--- config.mk ---
export PLATFORM = asap7
export DESIGN_NAME = period_meter
export DESIGN_NICKNAME = d
export VERILOG_FILES = /design/src/rtl/period_meter_pkg.sv /design/src/rtl/period_meter_edge_synchronizer.sv /design/src/rtl/period_meter.sv
export SDC_FILE = /design/constraint.sdc
export NUM_CORES = 1
export LEC_CHECK = 0
export ABC_AREA = 0
export BUFFER_PORTS_ARGS = -buffer_cell BUFx2_ASAP7_75t_R
export CORE_ASPECT_RATIO = 0.7
export CORE_MARGIN = 1
export CORE_UTILIZATION = 53
export CORNER = TC
export DETAILED_ROUTE_END_ITERATION = 8
export PLACE_DENSITY = 0.79
export SYNTH_ARGS = -nofsm -noshare
export SYNTH_HDL_FRONTEND = slang
export SYNTH_SLANG_ARGS = --single-unit
--- constraint.sdc ---
# times in ps, capacitances in fF
create_clock -name clock -period 280 [get_ports clock]
set_input_delay 42 -clock clock [delete_from_list [all_inputs] [get_ports clock]]
set_output_delay 42 -clock clock [all_outputs]
set_load 0.5 [all_outputs]
--- src/rtl/period_meter_pkg.sv ---
// rtl/period_meter_pkg.sv - shared types and constants for the period meter.
package misc;

   typedef enum logic [1:0] {
      IDLE      = 2'd0,
      ARMED     = 2'd1,
      MEASURING = 2'd2
   } capture_state_t;

   localparam int unsigned PERIOD_TIMEOUT_2S = 100_000_000;

endpackage

--- src/rtl/period_meter_edge_synchronizer.sv ---
// rtl/period_meter_edge_synchronizer.sv - 2-flop synchronizer and rising-edge detect.
// Optional 3-sample stability filter under PERIOD_METER_GLITCH_FILTER_EN.
module edge_synchronizer (
   input  logic clock,
   input  logic reset_s2_n,
   input  logic signal_in,
   output logic rise
);

   logic s1_q;
   logic s2_q;

`ifdef PERIOD_METER_GLITCH_FILTER_EN
   logic h1_q;
   logic h2_q;
   logic filt_q;
   logic filt_d;

   // The level only moves once three consecutive s2 samples agree.
   always_comb begin
      filt_d = filt_q;
      if ((s2_q == h1_q) && (h1_q == h2_q)) begin
         filt_d = s2_q;
      end
   end

   always_ff @(posedge clock or negedge reset_s2_n) begin
      if (!reset_s2_n) begin
         s1_q   <= 1'b0;
         s2_q   <= 1'b0;
         h1_q   <= 1'b0;
         h2_q   <= 1'b0;
         filt_q <= 1'b0;
      end else begin
         s1_q   <= signal_in;
         s2_q   <= s1_q;
         h1_q   <= s2_q;
         h2_q   <= h1_q;
         filt_q <= filt_d;
      end
   end

   assign rise = filt_d & ~filt_q;
`else
   logic prev_q;

   always_ff @(posedge clock or negedge reset_s2_n) begin
      if (!reset_s2_n) begin
         s1_q   <= 1'b0;
         s2_q   <= 1'b0;
         prev_q <= 1'b0;
      end else begin
         s1_q   <= signal_in;
         s2_q   <= s1_q;
         prev_q <= s2_q;
      end
   end

   assign rise = s2_q & ~prev_q;
`endif

endmodule

--- src/rtl/period_meter.sv ---
// rtl/period_meter.sv - measures clock cycles between rising edges of signal_in.
// Glitch filtering is enabled by defining PERIOD_METER_GLITCH_FILTER_EN.
module period_meter
   import misc::*;
#(
   parameter int unsigned      WIDTH         = 32,
   parameter logic [WIDTH-1:0] TIMEOUT_COUNT = WIDTH'(PERIOD_TIMEOUT_2S)
) (
   input  logic             clock,
   input  logic             reset_s2_n,
   input  logic             enabled,
   input  logic             signal_in,
   output logic [WIDTH-1:0] period,
   output logic             valid,
   output logic             timeout,
   output logic             present
);

   capture_state_t   state_q;
   logic [WIDTH-1:0] counter_q;
   logic [WIDTH-1:0] period_q;
   logic             valid_q;
   logic             timeout_q;
   logic             present_q;
   logic             rise;

   edge_synchronizer u_edge_synchronizer (
      .clock      (clock),
      .reset_s2_n (reset_s2_n),
      .signal_in  (signal_in),
      .rise       (rise)
   );

   always_ff @(posedge clock or negedge reset_s2_n) begin
      if (!reset_s2_n) begin
         state_q   <= IDLE;
         counter_q <= '0;
         period_q  <= '0;
         valid_q   <= 1'b0;
         timeout_q <= 1'b0;
         present_q <= 1'b0;
      end else begin
         valid_q   <= 1'b0;
         timeout_q <= 1'b0;
         if (!enabled) begin
            state_q   <= IDLE;
            counter_q <= '0;
            present_q <= 1'b0;
         end else begin
            case (state_q)
               IDLE: begin
                  state_q   <= ARMED;
                  counter_q <= '0;
               end
               ARMED: begin
                  if (rise) begin
                     state_q   <= MEASURING;
                     counter_q <= WIDTH'(1);
                  end else begin
                     counter_q <= '0;
                  end
               end
               MEASURING: begin
                  // A rise on the timeout cycle still counts as a valid period.
                  if (rise) begin
                     period_q  <= counter_q;
                     valid_q   <= 1'b1;
                     counter_q <= WIDTH'(1);
                     present_q <= 1'b1;
                  end else if (counter_q == TIMEOUT_COUNT) begin
                     timeout_q <= 1'b1;
                     present_q <= 1'b0;
                     counter_q <= '0;
                     state_q   <= ARMED;
                  end else begin
                     counter_q <= counter_q + WIDTH'(1);
                  end
               end
               default: begin
                  state_q   <= IDLE;
                  counter_q <= '0;
               end
            endcase
         end
      end
   end

   assign period  = period_q;
   assign valid   = valid_q;
   assign timeout = timeout_q;
   assign present = present_q;

endmodule

=== Word level (Yosys, flattened, before mapping) ===
Index checks and enable logic that the tools add are counted.

* Reductions and logical operators: 4
* Mux-type cells: 21
* $add $sub $neg: 1
* Equal/unequal tests: 8
* Bitwise gates (word level): 2

{| class="wikitable"
|+ Operators with widths
! operator !! count
|-
| $mux 32 || 3
|-
| $pmux 32 s2 || 1
|-
| $add 32x1->32 const B || 1
|-
| $eq 32x27->1 const B || 1
|-
| $mux 1 || 12
|-
| $ne 3x3->1 const B || 3
|-
| $mux 2 || 4
|-
| $pmux 2 s3 || 1
|-
| $reduce_and 3->1 || 2
|-
| $ne 3x1->1 const B || 1
|-
| $eq 2x1->1 const B || 1
|-
| $eq 2x2->1 const B || 1
|-
| $logic_not 2->1 || 1
|-
| $ne 2x1->1 const B || 1
|-
| $reduce_and 2->1 || 1
|-
| $and 1x1->1 || 1
|-
| $not 1->1 || 1
|}

* Logic and storage cells: 45
* Input port bits: 4
* Register bits after elaboration: 72

=== Logic depth before layout (Yosys ltp) ===
Gate-level depths: netlist (run 1).

* Depth after elaboration: 5
* Gate-level depth with buffers: 7
* Mapped depth without buffers: 6

=== Modules after synthesis ===
Synthesis (run 1) repeated with hierarchy kept, for this count alone.

* Cells, all modules: 336
* Area total of the unflattened synthesis: 50.928 µm²

{| class="wikitable"
|+ Modules (own cells, without submodules)
! module !! instances !! cells an instance !! area an instance (µm²)
|-
| period_meter || 1 || 329 || 49.470
|-
| edge_synchronizer || 1 || 7 || 1.458
|}

=== Worst setup path before layout (run 1) ===
No wires, ideal clock.

* Path type: register -> register
* From: register counter_q[0]
* To: register counter_q[25]
* Cell stages (with the launch flop): 8
* Path buffers: 2
* Data arrival time: 304.4 ps
* Setup slack: -43.2 ps
* Period minus slack after synthesis: 323.2 ps
* Library setup time: 18.8 ps
* Cell sequence: DFFASRHQNx1 > BUFx4f > OR5x1 > OR3x1 > BUFx3 > OR4x1 > XOR2x2 > AND2x2

* Cells in the longest elaborated chain, start to end: 5
* Elaborated cells on any way between the ends: 6

{| class="wikitable"
|+ RTL lines
! element !! line !! text
|-
| from (decl) || period_meter.sv:20 || <nowiki>logic [WIDTH-1:0] counter_q;</nowiki>
|-
| from (signal assigned) || period_meter.sv:76 || <nowiki>counter_q <= counter_q + WIDTH'(1);</nowiki>
|-
| $add 32x1->32 or $eq 32x27->1 (tied branches) || period_meter.sv:76, period_meter.sv:70 ||
|-
| $mux 32 * || period_meter.sv:70 || <nowiki>end else if (counter_q == TIMEOUT_COUNT) begin</nowiki>
|-
| $mux 32 * || period_meter.sv:65 || <nowiki>if (rise) begin</nowiki>
|-
| $pmux 32 s2 * || period_meter.sv:50 || <nowiki>case (state_q)</nowiki>
|-
| $mux 32 * || period_meter.sv:45 || <nowiki>if (!enabled) begin</nowiki>
|}

Every way passes the cells marked *; elsewhere a longest branch is shown, timed or not.
A chain may end at the register's enable or synchronous reset.

=== Final worst setup path (run 1) ===
* From: register counter_q[16]
* To: register counter_q[28]

The elaborated chain is that of the path after synthesis.

==> flow_metrics.tcl, run 1 <==
set metrics [dict create \
    ioPinCount 39 \
    clk_pin_slew_ps 23 \
    globalplace.congestion 0.589 \
    endpoint_kind "flop" \
    ys_seq_elements 72 \
    ys_warn_count 1 \
    rows 29 \
    crit_type "flop to flop" \
    startpoint_type "flop" \
    grt-ovfl-total 0 \
    grt_max_degree 61 \
    root_buffer "BUFx4" \
    grt_usage_pct 9.16 \
    status "finished with violations" \
    period_needed_ps 290 \
    grt_pass1_vias 3256 \
    fin_skew_ps 4.98 \
    vias_per_cell 6.47 \
    wl_m4_um 127 \
    grt_pass1_wl_um 1560 \
    ys_seq_area_share_pct 54.1 \
    finalPower_mw 0.559 \
    synthCells 339 \
    routed_wl_um 976 \
    finalCritPeriodShare_pct 103 \
    tightestPinTransition_ps 132 \
    hold_slack_ps 3.21 \
    cp_max_fo 3 \
    wl_m3_um 451 \
    final_cell_mix "DFFASRHQNx1 (72), TIEHIx1 (72), BUFx3 (52)" \
    clock_path_buffers 2 \
    wirelength_m2_um 367 \
    syn2layout_area_growth_pct 26.5 \
    postRouteAntennaNets 0 \
    drive_above_1_share_pct 35.8 \
    finalHoldViolations 0 \
    die_width_um 13.7 \
    synthDistinctLibCells 27 \
    initial_utilization_pct 55.5 \
    drt-initial-drc-count 81 \
    synth_area_um2 50.5 \
    nNetsFinal 504 \
    setup_viol 12 \
    drc 0 \
    drt-pass1-iter-count 4 \
    syn_avg_cell_area_um2 0.149 \
    htreeDepth 3 \
    violations "negative setup slack" \
    power_density_mw_per_mm2 8760 \
    dieHeight_um 10.2 \
    maxCapViolCount 0 \
    ir_worst_vdd_mv 2.12 \
    dieArea_um2 139 \
    slew_headroom_pct 58.8 \
    route.vias.total 3640 \
    hp-class "input port to flop" \
    synth_top_area_share_pct 54.1 \
    maxSlewViolCount 0 \
    numPortBuffers 38 \
    wire_per_inst_um 1.73 \
    cts.sink_count 72 \
    cts_tree "built" \
    core_um2 90.9 \
    clk_latency_ps 64 \
    max_freq_mhz 3450 \
    synth_area_leaders "DFFASRHQNx1 (54%), NAND2x1 (8.3%), OA21x2 (6.5%)" \
    cts_inserted_buffers 9 \
    yosysTopAreaCell "DFFASRHQNx1" \
    p_leak_nw 53.0 \
    setup_ws_ps -9.65 \
    grt_setup_unrepaired "yes" \
    cp.arrival_ps 336 \
    required_ps 326 \
    place_hpwl_um 698 \
    antenna_cells 0 \
]
worst paths after layout:
path | from | to | slack (ps) | cells past startpoint
setup / recovery | counter_q[16]$_DFF_PN0_ | counter_q[28]$_DFF_PN0_ | -10 | 6
hold / removal | enabled | state_q[0]$_DFFE_PN0P_ | 3 | 3
setup reg to reg | counter_q[16]$_DFF_PN0_ | counter_q[28]$_DFF_PN0_ | -10 | 6
hold reg to reg | u_edge_synchronizer.s1_q$_DFF_PN0_ | u_edge_synchronizer.s2_q$_DFF_PN0_ | 49 | 1
max in group asynchronous | reset_s2_n | period[22]$_DFFE_PN0P_ | 222 | 3
min in group asynchronous | reset_s2_n | state_q[1]$_DFFE_PN0P_ | 10 | 3
metal layers:
| metal | track usage (%) | up-vias | part of all wire [%] |
|---|---|---|---|
| M1 | - | 1362 | - |
| M4 | 3.49 | 30 | 13 |
| M3 | 16.4 | 255 | 46 |
| M6 | 0 | 0 | 0.41 |
| M5 | 2.62 | 5 | 2.6 |
| M2 | 22.8 | 1988 | 38 |
| M7 | 0 | - | 0 |
logic make-up (layout without fill, tap and decap cells):
family	after synthesis	count (layout)	share of synthesized area (%)
buffers and inverters	69	162	7.43
and+or+nand+nor	131	133	23.5
xor gates and xnor gates	9	9	2.86
DFF	72	72	54.1
other	1	72	0.0867
AOI/OAI and AO/OA	57	57	12.1
layout make-up:
class                   count  area [um^2]
flip-flops and latches     72         27.3
clock inverters             2        0.146
inverters                  49         2.16
tie cells                  72         3.15
repair buffers             97         8.05
well taps                  58         1.69
clock buffers              14         1.59
fillers                   488         27.1
multi-input cells         199         19.8
cell usage after synthesis:
library cell	n
NOR2x1	2
NAND2x1	48
AOI21x1	1
OR4x1	9
OR3x1	19
BUFx3	2
XNOR2x2	2
TIEHIx1	1
BUFx4f	1
AO221x1	1
AND3x2	1
OA211x2	5
OA21x2	32
AND3x1	23
XOR2x2	7
OA22x2	1
OR2x2	7
AO33x2	1
BUFx2	16
OR5x1	3
AND4x1	10
AND2x2	9
OAI21x1	10
INVx1	49
AO21x1	6
DFFASRHQNx1	72
BUFx6f	1
stage by stage:
| step | util, % | setup TNS [ps] | instances | worst slack (ps) | cell area, um^2 |
|---|---|---|---|---|---|
| floorplan | - | -537 | 410 | -40.9 | 53.8 |
| CTS | 69.8 | -30.2 | 560 | -6.11 | 63.5 |
| global placement | 67.2 | -78.1 | 536 | -13.2 | 61.1 |
| detailed placement | 67.2 | -135 | 536 | -16.3 | 61.1 |
| finish | 70.2 | -62.6 | 563 | -9.65 | 63.8 |
| global route | 70.2 | -107 | 563 | -11.9 | 63.8 |
state kept, by name (all words and copies together), names as in the netlist:
register	flops
u_edge_synchronizer.prev_q	1
state_q	2
valid	1
present	1
period	32
u_edge_synchronizer.s2_q	1
u_edge_synchronizer.s1_q	1
timeout	1
counter_q	32
what timing repair did:
item | in CTS | in global routing
pin swaps | 8 | 6
setup endpoints to repair | 14 | 16
cloned | 2 | 0
resized for setup | 1 | 1
setup buffers | 2 | 3
hold buffers | 4 | 0
endpoints found under the hold margin | 13 | 0
power breakdown:
part | switching (mW) | total (mW) | internal (mW)
clock network | 0.104 | 0.207 | 0.103
registers | 0.00833 | 0.243 | 0.235
logic | 0.0501 | 0.109 | 0.0589
worst max-delay path, stage by stage (launching register included):
cell	delay (ps)
DFFASRHQNx1	64
OR4x1	51
BUFx3	26
OR4x1	42
OR3x1	37
XOR2x2	35
AND2x2	19
(Power assumes the default switching activity.)
==> run 2, diff against run 1 <==
GPL_TIMING_DRIVEN = 0   (was not set)
==> run 2 against run 1 <==
The flow still finishes with violations (negative setup slack). Global-route usage increased by 0.083 points. Via count decreased by 1.6%. Final cell count decreased by 0.71%. Highest routed layer is now M5.
==> flow_metrics.tcl, run 2 (same netlist as run 1, synthesis figures left out) <==
set metrics [dict create \
    multi_input_area_um2 19.7 \
    globalplace.congestion 0.564 \
    status "finished with violations" \
    fin_skew_ps 4.16 \
    cts_inserted_buffers 9 \
    tightestPinTransition_ps 70.3 \
    antenna_cells 0 \
    setup_ws_ps -40.4 \
    postRouteAntennaNets 0 \
    numPortBuffers 38 \
    violations "negative setup slack" \
    grt-ovfl-total 0 \
    cts_tree "built" \
    clk_latency_ps 64 \
    dieHeight_um 10.2 \
    grt_setup_unrepaired "yes" \
    ioPinCount 39 \
    period_needed_ps 320 \
    finalHoldViolations 0 \
    crit_start "counter_q[3]$_DFF_PN0_" \
    stdcell_count 559 \
    seq_area_um2 27.3 \
    grt_max_degree 73 \
    grt_pass1_vias 3341 \
    slew_headroom_pct 78.0 \
    core_um2 90.9 \
    place_inst 506 \
    maxSlewViolCount 0 \
    drt-pass1-iter-count 3 \
    die_width_um 13.7 \
    startpoint_type "flop" \
    nNetsFinal 500 \
    drc 0 \
    cp_max_fo 6 \
    max_freq_mhz 3120 \
    cp_cell_sequence "BUFx3 > OR5x1 > OR3x1 > BUFx6f > OR4x1 > XOR2x2 > AND2x2" \
    grt_pass1_wl_um 1590 \
    ir_worst_vdd_mv 2.03 \
    cp.arrival_ps 367 \
    vias_per_cell 6.41 \
    reg2regPathDepth 7 \
    endpoint_kind "flop" \
    root_buffer "BUFx4" \
    required_ps 326 \
    cp_slowest_cell "DFFASRHQNx1" \
    route.vias.total 3583 \
    max_stage_delay_ps 59 \
    tns_ps -726 \
    crit_type "flop to flop" \
    syn2layout_area_growth_pct 27.6 \
    r2r-start "counter_q[3]$_DFF_PN0_" \
    grt_usage_pct 9.24 \
    maxCapViolCount 0 \
    drt-initial-drc-count 63 \
    place_hpwl_um 664 \
    rows 29 \
    place_area_um2 58.3 \
    final_area_um2 64.4 \
    dieArea_um2 139 \
    p_leak_nw 54.1 \
    wire_per_inst_um 1.78 \
    hp-class "input port to asynchronous set/reset pin" \
    setup_viol 32 \
    finalPower_mw 0.558 \
    htreeDepth 3 \
    drive_above_1_share_pct 35.7 \
    finalCritPeriodShare_pct 114 \
    routed_wl_um 996 \
    cts.sink_count 72 \
    final_cell_mix "DFFASRHQNx1 (72), TIEHIx1 (72), BUFx2 (56)" \
    clk_pin_slew_ps 22 \
    nFillCells 490 \
    power_density_mw_per_mm2 8670 \
    initial_utilization_pct 55.5 \
    clock_path_buffers 2 \
]
[run 2: final cells by class]
type / count / share of cell area [%]
buffer: 17 / 2.63
clock buffer: 14 / 2.36
clock inverter: 2 / 0.227
inverter: 49 / 3.40
multi-input combinational: 197 / 30.6
sequential: 72 / 42.4
tap: 58 / 2.63
tie: 72 / 4.89
timing repair buffer: 78 / 10.9
[run 2: path summary, 6_finish.rpt]
path,endpoint,slack [ps]
max in group asynchronous,period[1]$_DFFE_PN0P_,214
worst max-delay path,counter_q[25]$_DFF_PN0_,-40
worst min-delay path,counter_q[14]$_DFF_PN0_,9
worst min register to register,u_edge_synchronizer.s2_q$_DFF_PN0_,46
min in group clock,u_edge_synchronizer.s1_q$_DFF_PN0_,11
worst max register to register,counter_q[25]$_DFF_PN0_,-40
[run 2: report_power, final]
group,switching [mW],total [mW],internal (mW)
Clock,0.103,0.200,0.0976
Sequential,0.00879,0.244,0.235
Combinational,0.0510,0.114,0.0631
Total,0.163,0.558,0.395
[run 2: worst max-delay path, delay by kind of cell, from the launching register on]
family | cells | cell delay, ps
buffers and inverters | 2 | 49
flip-flops | 1 | 59
XOR/XNOR | 1 | 39
AND/OR/NAND/NOR | 4 | 155
[run 2: metrics by stage]
step / hold WS [ps] / setup WS (ps) / utilization, %
after floorplan: 20.8 / -40.9 / -
after global placement: 46.9 / -59.1 / 64.1
after detailed placement: 47.6 / -62.9 / 64.1
after CTS: 1.13 / -42.2 / 68.3
after global routing: 6.51 / -46.5 / 70.8
final: 8.93 / -40.4 / 70.8
[run 2: what timing repair did]
action	in CTS	in global routing
hold endpoints to repair	1	14
cloned	0	1
pin swaps	10	14
setup endpoints to repair	60	60
setup buffers	20	12
hold buffers	2	3
resized for setup	7	11
[run 2: metal layers]
metal	up-vias	track usage (%)	wire, um
M1	1350	-	-
M2	1994	21.7	377
M3	211	17.7	489
M4	28	3.93	110
M5	0	2.09	19
M6	0	0	0
M7	-	0	0
